===== src/rtl/decoder_scan_sequencer.sv =====
// Select-code sequencer for a 3-to-8 decoder: programmable order, dwell, sweep mode and slot mask.
// Slot skipping is compiled in only when DECODER_SCAN_SKIP_MASK_EN is defined.
module decoder_scan_sequencer #(
    parameter int unsigned DWELL_W = 8
) (
    input  logic               clk_i,
    input  logic               rst_ni,
    input  logic               en_i,
    input  logic               mode_i,
    input  logic               start_i,
    input  logic               dir_i,
    input  logic [DWELL_W-1:0] dwell_i,
    input  logic [7:0]         mask_i,
    output logic               s2_o,
    output logic               s1_o,
    output logic               s0_o,
    output logic               valid_o,
    output logic               busy_o,
    output logic               wrap_o,
    output logic               err_o
);

    localparam logic StIdle = 1'b0;
    localparam logic StScan = 1'b1;

    logic               state_q, state_d;
    logic [2:0]         slot_q, slot_d;
    logic [DWELL_W-1:0] cnt_q, cnt_d;
    logic               wrap_q, wrap_d;
    logic               err_q, err_d;
    logic [7:0]         mask_eff;
    logic [2:0]         nxt;
    logic               wrapped;

`ifdef DECODER_SCAN_SKIP_MASK_EN
    assign mask_eff = mask_i;
`else
    logic unused_mask;
    assign unused_mask = ^mask_i;
    assign mask_eff    = 8'hFF;
`endif

    // Lowest set bit for ascending order, highest for descending (last write wins).
    function automatic logic [2:0] first_slot(input logic [7:0] m, input logic d);
        logic [2:0] r;
        r = 3'd0;
        for (int i = 0; i < 8; i++) begin
            if (!d && m[7-i]) r = 3'(7 - i);
            if (d && m[i])    r = 3'(i);
        end
        return r;
    endfunction

    // Nearest enabled slot after c in direction d, modulo 8; c itself if it is the only one.
    function automatic logic [2:0] next_slot(input logic [7:0] m, input logic [2:0] c,
                                             input logic d);
        logic [2:0] r;
        logic [2:0] idx;
        r = c;
        for (int k = 7; k >= 1; k--) begin
            idx = d ? c - 3'(k) : c + 3'(k);
            if (m[idx]) r = idx;
        end
        return r;
    endfunction

    assign nxt     = next_slot(mask_eff, slot_q, dir_i);
    assign wrapped = dir_i ? (nxt >= slot_q) : (nxt <= slot_q);

    always_comb begin
        state_d = state_q;
        slot_d  = slot_q;
        cnt_d   = cnt_q;
        wrap_d  = 1'b0;
        err_d   = 1'b0;
        if (!en_i) begin
            state_d = StIdle;
        end else if (state_q == StIdle) begin
            if (!mode_i || start_i) begin
                if (mask_eff == '0) begin
                    err_d = 1'b1;
                end else begin
                    state_d = StScan;
                    slot_d  = first_slot(mask_eff, dir_i);
                    cnt_d   = dwell_i;
                end
            end
        end else if (cnt_q != '0) begin
            cnt_d = cnt_q - 1'b1;
        end else if (mask_eff == '0) begin
            state_d = StIdle;
            err_d   = 1'b1;
        end else begin
            cnt_d = dwell_i;
            if (wrapped) begin
                wrap_d = 1'b1;
                // A single sweep ends holding the last slot's select code.
                if (mode_i) state_d = StIdle;
                else        slot_d  = nxt;
            end else begin
                slot_d = nxt;
            end
        end
    end

    always_ff @(posedge clk_i or negedge rst_ni) begin
        if (!rst_ni) begin
            state_q <= StIdle;
            slot_q  <= 3'd0;
            cnt_q   <= '0;
            wrap_q  <= 1'b0;
            err_q   <= 1'b0;
        end else begin
            state_q <= state_d;
            slot_q  <= slot_d;
            cnt_q   <= cnt_d;
            wrap_q  <= wrap_d;
            err_q   <= err_d;
        end
    end

    assign {s2_o, s1_o, s0_o} = slot_q;
    assign valid_o            = (state_q == StScan);
    assign busy_o             = (state_q == StScan);
    assign wrap_o             = wrap_q;
    assign err_o              = err_q;

endmodule


===== config.mk =====
export PLATFORM = asap7
export DESIGN_NAME = decoder_scan_sequencer
export DESIGN_NICKNAME = d
export VERILOG_FILES = /design/src/rtl/decoder_scan_sequencer.sv
export SDC_FILE = /design/constraint.sdc
export NUM_CORES = 1
export LEC_CHECK = 0
export CELL_PAD_IN_SITES_DETAIL_PLACEMENT = 0
export CELL_PAD_IN_SITES_GLOBAL_PLACEMENT = 1
export CORE_UTILIZATION = 30
export CORNER = BC
export CTS_CLUSTER_SIZE = 12
export DETAILED_ROUTE_END_ITERATION = 12
export DONT_BUFFER_PORTS = 1
export HOLD_SLACK_MARGIN = 15.0
export MAX_ROUTING_LAYER = M5
export PLACE_DENSITY = 0.55
export SLEW_MARGIN = 10
export SYNTH_ARGS = -nofsm -noshare
export SYNTH_HDL_FRONTEND = slang
export SYNTH_SLANG_ARGS = --single-unit

===== constraint.sdc =====
# times in ps, capacitances in fF
create_clock -name clk_i -period 290 [get_ports clk_i]
set_input_delay 29 -clock clk_i [delete_from_list [all_inputs] [get_ports clk_i]]
set_output_delay 29 -clock clk_i [all_outputs]
set_load 2 [all_outputs]

==> flow_summary.yaml, run 1 <==
clock_network:
  clk_latency_ps: 31
  clock-sinks: 13
  cts_setup_buffers: 0
  clk_pin_slew_ps: 17
  ctsHoldBuffers: 21
  cts_buffers: 3
  cts_tree: "built"
  clockBufferDepth: 2
  root_buffer: "BUFx2"
  cts.repair.resized: 0
  htree_levels: 1
power_and_ir_drop:
  seq_power_share: 0.445
  switchingPower_mw: 0.08838
  internal-power_mw: 0.1385
  vdd_drop_max_mv: 2.368
  switching_share: 0.3895
  p_clk_frac: 0.176
  comb_power_share: 0.378
  leakage_nw: 6.998
  powerDensity_nw_per_um2: 14050
grt:
  grt_overflow: 0
  grt_pass1_wl_um: 465
  grt_start_max_net_pins: 14
  first_global_vias: 1003
  grt_usage: 0.06916
floorplanning:
  rows: 23
  die_h_um: 8.536
  core_um2: 40.24
  die_x_um: 8.536
  start_util: 0.3185
  pin_count: 29
  dieArea_um2: 72.86
cells_and_area:
  fin_util: 0.4014
  fillCellCount: 234
  antennaDiodeCount: 0
  layout-drive-gt1-share: 0.3106
  area_growth_pct: 26.05
  nNetsFinal: 156
  fin_cells: 178
sta:
  finalCritPeriodShare: 0.7444
  timing.setup.tns_ps: 0
  rsz0062_at_grt: "no"
  fin_worst_skew_ps: 2.072
  fin_ws_ps: 74.13
  hold_viol: 0
  finalSetupViolations: 0
  final-max-slew-violation-count: 0
  timing.final.crit_period_ps: 215.9
  tightest_slew_ps: 50.35
  max-slew-margin-rel: 0.8427
  hold_ws_ps: 16.45
  fmax_mhz: 4632
worst_setup_path:
  end_kind: "register"
  ff2ff_path_depth: 7
  rr_startpoint: "busy_o"
  r2r-end: "slot_q[2]"
  path_cells: "BUFx3 > NAND2x1 > OA21x2 > OA211x2 > OA211x2 > OAI22x1 > BUFx2"
  rrSetupSlack_ps: 74
  cp.arrival_ps: 235
  cpMaxStageDelayCell: "DFFASRHQNx1"
  crit_type: "reg2reg"
  max_stage_delay_ps: 40
  crit_path_start_kind: "register"
  path_common_cell: "OA211x2"
  crit_buf_inv: 2
  path_delay_family: "compound AO/OA/AOI/OAI gates"
  cp_max_fo: 13
  required_ps: 309
routing:
  wl_m4_um: 25
  detail_route.wl_per_cell_um: 1.539
  viasPerCell: 5.691
  highest_layer: "M5"
  drtIter0Drc: 34
  ant_nets: 0
  drt_first_pass_iters: 2
  drt-total-wl_um: 274
  wl_m3_um: 127
  drc: 0
  vias: 1013
  routedLengthm2_um: 110
place:
  preCtsSetupSlack_ps: 90.11
  dp_hpwl_um: 205.2
  place_inst: 153
  place.gp.congestion: 0.4945
  port_buffers: 0
synth:
  synth_top_area_share: 0.3845
  netlist_instances: 99
  ys_types: 27
  synth.avg_cell_area_um2: 0.1295
  ys_ff_latch: 13
  ys_warn_count: 1
  yosys.area.top_type: "DFFASRHQNx1"
  syn_area_um2: 12.82
  synthTopCellsByArea: "DFFASRHQNx1 (38%), OAI21x1 (6.4%), AND4x1 (5.6%)"
  yosysSeqAreaShare: 0.3845
min_path:
  min-delay-start: "dir_i"
  holdPathEnd: "slot_q[0]"
  worstHoldPathCells: 2
  hp-class: "in2reg"
outcome:
  status: "completed"
run:
  cap_violations: 0
-- layout by cell type (no fill, tap or decap) --
| cell | n |
|---|---|
| BUFx2 | 25 |
| INVx1 | 16 |
| DFFASRHQNx1 | 13 |
| TIEHIx1 | 13 |
| OAI21x1 | 7 |
| OA21x2 | 7 |
| AND4x1 | 7 |
| AO21x1 | 6 |
| NAND2x1 | 5 |
| OR3x1 | 5 |
| OA211x2 | 4 |
| NOR2x1 | 3 |
| AND3x1 | 3 |
| AO22x1 | 3 |
| AND2x2 | 2 |
| AOI21x1 | 2 |
| OR4x1 | 1 |
| AO21x2 | 1 |
| OA22x2 | 1 |
| AND5x1 | 1 |
| AOI22x1 | 1 |
| OAI22x1 | 1 |
| AO221x1 | 1 |
| AO32x1 | 1 |
| FAx1 | 1 |
| TIELOx1 | 1 |
| BUFx3 | 1 |
-- power by group through the flow --
stage / logic [mW] / clock network [mW] / registers [mW]
4_1_cts: 0.0864 / 0.0415 / 0.101
5_1_grt: 0.0914 / 0.0431 / 0.102
6_report: 0.0859 / 0.0400 / 0.101
3_5_place_dp: 0.0747 / 0 / 0.102
3_3_place_gp: 0.0739 / 0 / 0.102
2_1_floorplan: 0.0711 / 0 / 0.0992
-- metal layers --
layer	vias to the layer above	global-route usage
M1	399	-
M2	553	0.1202
M3	49	0.09931
M4	12	0.02778
M5	0	0.01302
M6	0	-
M7	-	-
-- area by class of cell --
class | count | area (um^2) | area share
multi-input cells | 63 | 6.663 | 0.4125
flip-flops and latches | 13 | 4.928 | 0.3051
repair buffers | 22 | 1.618 | 0.1002
well taps | 46 | 1.341 | 0.08303
inverters | 16 | 0.6998 | 0.04332
tie cells | 14 | 0.6124 | 0.03791
clock buffers | 4 | 0.2916 | 0.01805
-- worst max path at each step --
stage / endpoint / startpoint / cells after the start / slack (ps)
floorplan: slot_q[2] / cnt_q[0] / 5 / 110
global placement: slot_q[2] / busy_o / 6 / 90
detailed placement: slot_q[2] / busy_o / 6 / 90
CTS: slot_q[2] / busy_o / 7 / 75
global route: slot_q[2] / busy_o / 7 / 66
finish: slot_q[2] / busy_o / 7 / 74
-- cell usage after synthesis (all sizes together) --
cell and number:
AO32 1, TIEHI 1, BUF 5, FA 1, AND2 2, AND4 7
AND3 3, OAI21 7, AO21 7, AO22 3, NOR2 3, OA22 1
NAND2 5, INV 16, OA211 4, AND5 1, AO221 1, OAI22 1
TIELO 1, OR4 1, AOI22 1, AOI21 2, DFFASRHQN 13, OA21 7
OR3 5
-- logic make-up (layout without fill, tap and decap cells) --
group | count (synthesis) | in the layout | synth area share
AO/OA/AOI/OAI | 35 | 35 | 0.3083
AND/OR/NAND/NOR | 27 | 27 | 0.1957
buffers and inverters | 21 | 42 | 0.08874
flip-flops | 13 | 13 | 0.3845
other | 2 | 14 | 0.006826
adder cells (fa/ha/maj) | 1 | 1 | 0.01593
-- worst register-to-register path: stages, from the launching register on --
cell and delay [ps]:
DFFASRHQNx1 40, BUFx3 25, NAND2x1 14, OA21x2 33
OA211x2 41, OA211x2 28, OAI22x1 9, BUFx2 15
-- per-stage QoR --
step	total power, mW	cell area (um^2)
finish	0.2269	16.15
global route	0.2368	16.15
CTS	0.2286	16.15
detailed placement	0.1770	14.33
global placement	0.1760	14.33
floorplan	0.1703	13.34
-- flip-flops by register name (all words and copies together) (netlist names) --
| register | cells |
|---|---|
| cnt_q | 8 |
| busy_o | 1 |
| slot_q | 3 |
| wrap_o | 1 |
(Power assumes the default switching activity.)
==> run 2: changes to the inputs <==
clock period = 207 ps   (was 290 ps; I/O delays follow)
==> run 2 against run 1 <==
Global-route usage barely moved. Via count rose by 9.0%. Largest power group is now combinational logic. Sequential share of layout area shrank 2.6 points. Highest routed layer unchanged. First-iteration DRC count down 35%.
==> flow_summary.yaml, run 2 (synthesis results as in run 1) <==
routing:
  drtIter0Drc: 22
  viasPerCell: 5.604
  vias: 1104
  ant_nets: 0
  drt_first_pass_iters: 2
  wl_m4_um: 21
  detail_route.wl_per_cell_um: 1.492
  wl_m3_um: 135
  drc: 0
  routedLengthm2_um: 126
  drt-total-wl_um: 294
worst_setup_path:
  path_common_cell: "OA211x2"
  required_ps: 225
  cpMaxStageDelayCell: "DFFASRHQNx1"
  crit_type: "reg2reg"
  cp.arrival_ps: 218
  cp_max_fo: 8
  crit_start: "cnt_q[3]"
  path_cells: "AND4x1 > AO21x2 > OA211x2 > OA211x2 > OAI22x1 > BUFx2"
  crit_path_start_kind: "register"
  max_stage_delay_ps: 50
  end_kind: "register"
  rr_startpoint: "cnt_q[3]"
floorplanning:
  pin_count: 29
  die_x_um: 8.536
  core_um2: 40.24
  rows: 23
  dieArea_um2: 72.86
  start_util: 0.3185
  die_h_um: 8.536
place:
  port_buffers: 0
  place_inst: 161
  dp_hpwl_um: 222.3
  dpl_cell_area_um2: 15.03
  preCtsSetupSlack_ps: 24.57
  place.gp.congestion: 0.4900
sta:
  fin_ws_ps: 7.637
  tightest_slew_ps: 44.79
  finalSetupViolations: 0
  hold_viol: 0
  rsz0062_at_grt: "no"
  finalCritPeriodShare: 0.9631
  max-slew-margin-rel: 0.8600
  timing.final.crit_period_ps: 199.4
  final-max-slew-violation-count: 0
  fin_worst_skew_ps: 1.715
  fmax_mhz: 5016
  timing.setup.tns_ps: 0
clock_network:
  htree_levels: 1
  clock-sinks: 13
  root_buffer: "BUFx2"
  clk_pin_slew_ps: 18
  cts_tree: "built"
  cts_setup_buffers: 0
  clockBufferDepth: 2
  clk_latency_ps: 31
  cts_buffers: 3
cells_and_area:
  largest_reg_flops: 8
  area_growth_pct: 37.77
  final_common_cell: "BUFx2"
  regMostFlops: "cnt_q"
  final_cell_mix: "BUFx2 (36), INVx1 (16), DFFASRHQNx1 (13), TIEHIx1 (13), BUFx3 (9)"
  layout-drive-gt1-share: 0.3974
  reg_top3: "cnt_q x8, slot_q x3"
  nNetsFinal: 175
  antennaDiodeCount: 0
  fin_cells: 197
  final_area_um2: 17.66
grt:
  grt_usage: 0.06954
  grt_pass1_wl_um: 471
  first_global_vias: 1080
  grt_overflow: 0
  grt_start_max_net_pins: 14
power_and_ir_drop:
  powerDensity_nw_per_um2: 19500
  p_total_mw: 0.3443
  leakage_nw: 8.010
  vdd_drop_max_mv: 4.673
run:
  cap_violations: 0
outcome:
  status: "completed"
min_path:
  hp-class: "in2reg"
  min-delay-start: "mode_i"
## run 2: cell count changes in the layout (fill, tap and decap cells not counted)
| cell | change |
|---|---|
| BUFx3 | +8 |
| BUFx2 | +11 |
## run 2: final cells by class
| type | count | area [um^2] |
|---|---|---|
| Fill cell | 233 | 22.58 |
| Tie cell | 14 | 0.6124 |
| Clock buffer | 4 | 0.2916 |
| Timing Repair Buffer | 41 | 3.120 |
| Sequential cell | 13 | 4.928 |
| Tap cell | 46 | 1.341 |
| Inverter | 16 | 0.6998 |
| Multi-Input combinational cell | 63 | 6.663 |
## run 2: final timing paths
kind                            cells past startpoint   endpoint  slack, ps
worst min register to register                      2   cnt_q[6]         52
max in group asynchronous                           4   cnt_q[5]        170
worst min-delay path                                4  slot_q[1]         18
min in group asynchronous                           4   cnt_q[1]         26
worst max register to register                      6  slot_q[2]          8
worst max-delay path                                6  slot_q[2]          8
## run 2: report_power, final
part	switching [mW]	internal, mW
clock network	0.0322	0.0257
registers	0.0231	0.108
logic	0.0764	0.0786
## run 2: worst max-delay path, delay by kind of cell (launching register included)
family                 cells  cell delay, ps
AO/OA/AOI/OAI              4              98
flip-flops                 1              50
AND/OR/NAND/NOR            1              24
buffers and inverters      1              15
## run 2: stage by stage
step	hold slack, ps	util
after detailed placement	4.171	0.3736
final	18.01	0.4388
after CTS	16.54	0.4388
after global placement	4.163	0.3736
after global routing	17.63	0.4388
after floorplan	3.797	-
## run 2: what timing repair did
action / in CTS / in global routing
gates resized for setup: 0 / 0
hold buffers: 32 / 0
hold endpoints to repair: 26 / 0
## run 2: per-layer routing
| metal | GRT usage | share of wire | vias up |
|---|---|---|---|
| M4 | 0.01950 | 0.071 | 12 |
| M6 | - | 0 | 0 |
| M7 | - | 0 | - |
| M2 | 0.1222 | 0.43 | 611 |
| M1 | - | - | 437 |
| M5 | 0.01922 | 0.037 | 0 |
| M3 | 0.1007 | 0.46 | 44 |
==> run 3: changes to the inputs <==
RECOVER_POWER = 100   (was not set)
clock period = 190 ps   (was 207 ps; I/O delays follow)
==> run 3 against run 2 <==
Global-route usage grew 0.29 points. Core utilization increased by 0.65 points. Critical path depth increased by 1.
==> flow_summary.yaml, run 3 (synthesis results as in run 1) <==
run:
  cap_violations: 0
sta:
  finalCritPeriodShare: 0.9680
  timing.final.crit_period_ps: 183.9
  timing.setup.tns_ps: 0
  hold_ws_ps: 17.37
  max-slew-margin-rel: 0.8664
  hold_viol: 0
  fin_ws_ps: 6.085
  tightest_slew_ps: 42.76
  rsz0062_at_grt: "no"
  finalSetupViolations: 0
  fmax_mhz: 5437
  fin_worst_skew_ps: 2.428
  final-max-slew-violation-count: 0
power_and_ir_drop:
  powerDensity_nw_per_um2: 21200
  vdd_drop_max_mv: 4.294
  p_total_mw: 0.3799
  leakage_nw: 8.212
clock_network:
  cts_setup_buffers: 0
  cts_tree: "built"
  root_buffer: "BUFx2"
  htree_levels: 1
  clk_latency_ps: 31
  cts_buffers: 3
  clock-sinks: 13
  clk_pin_slew_ps: 16
  clockBufferDepth: 2
cells_and_area:
  final-seq-area_um2: 4.928
  final_cell_mix: "BUFx2 (40), INVx1 (16), DFFASRHQNx1 (13), TIEHIx1 (13)"
  antennaDiodeCount: 0
  fillCellCount: 254
  fin_util: 0.4453
  fin_cells: 200
  layout-drive-gt1-share: 0.4091
  final_area_um2: 17.92
  area_growth_pct: 39.82
  largest_reg_flops: 8
  reg_top3: "cnt_q x8, slot_q x3"
  nNetsFinal: 178
  multi_input_area_um2: 6.663
  final_common_cell: "BUFx2"
  regMostFlops: "cnt_q"
place:
  dp_hpwl_um: 223.7
  preCtsSetupSlack_ps: 14.02
  place.gp.congestion: 0.4994
  dpl_cell_area_um2: 15.44
  port_buffers: 0
  place_inst: 165
routing:
  ant_nets: 0
  viasPerCell: 5.550
  drtIter0Drc: 20
  detail_route.wl_per_cell_um: 1.470
  drc: 0
  drt_first_pass_iters: 2
  vias: 1110
  drt-total-wl_um: 294
worst_setup_path:
  cp_max_fo: 3
  cp.arrival_ps: 202
  end_kind: "register"
  required_ps: 208
  ff2ff_path_depth: 7
  crit_path_start_kind: "register"
  crit_type: "reg2reg"
grt:
  grt_overflow: 0
  grt_usage: 0.07240
  grt_pass1_wl_um: 495
  first_global_vias: 1115
  grt_start_max_net_pins: 14
floorplanning:
  pin_count: 29
  die_x_um: 8.536
  die_h_um: 8.536
  start_util: 0.3185
  dieArea_um2: 72.86
  core_um2: 40.24
  rows: 23
outcome:
  status: "completed"
min_path:
  hp-class: "in2reg"
  worstHoldPathCells: 4
-- run 3: cell types whose count changed in the layout (fill, tap and decap cells not counted), sizes merged --
| cell | previous run | this run |
|---|---|---|
| BUF | 45 | 48 |
-- run 3: final timing paths --
| path | slack [ps] | start | end |
|---|---|---|---|
| max in group asynchronous | 154 | rst_ni | wrap_o |
| min in group asynchronous | 25 | rst_ni | slot_q[0] |
| min | 17 | dir_i | slot_q[2] |
| max reg2reg | 6 | slot_q[1] | slot_q[0] |
| max | 6 | slot_q[1] | slot_q[0] |
| min reg2reg | 52 | cnt_q[6] | cnt_q[6] |
-- run 3: metal layers --
metal | vias up | routed length [um] | GRT usage
M7 | - | 0 | -
M1 | 443 | - | -
M4 | 12 | 23 | 0.02482
M3 | 43 | 136 | 0.1080
M5 | 0 | 9 | 0.01302
M6 | 0 | 0 | -
M2 | 612 | 124 | 0.1254
-- run 3: power by group --
group | leakage (nW) | internal [mW] | total [mW] | switching [mW]
registers | 1.53 | 0.118 | 0.141 | 0.0227
clock network | 0.174 | 0.0280 | 0.0610 | 0.0330
logic | 6.51 | 0.0909 | 0.178 | 0.0872
-- run 3: repair_timing --
action                    CTS  global route
hold endpoints to repair   26             0
hold buffers               31             0
gates resized for setup     0             0
-- run 3: layout make-up --
type / instances / share of cell area
flip-flops and latches: 13 / 0.2750
inverters: 16 / 0.03906
well taps: 46 / 0.07486
repair buffers: 44 / 0.1888
clock buffers: 4 / 0.01627
multi-input cells: 63 / 0.3718
tie cells: 14 / 0.03417
-- run 3: worst max-delay path, cell delays in order (launching register included) --
cell         delay, ps
DFFASRHQNx1         55
BUFx3               23
NAND2x1              8
OA21x2              19
OA211x2             23
OA21x2              16
OA22x2              16
BUFx2               12
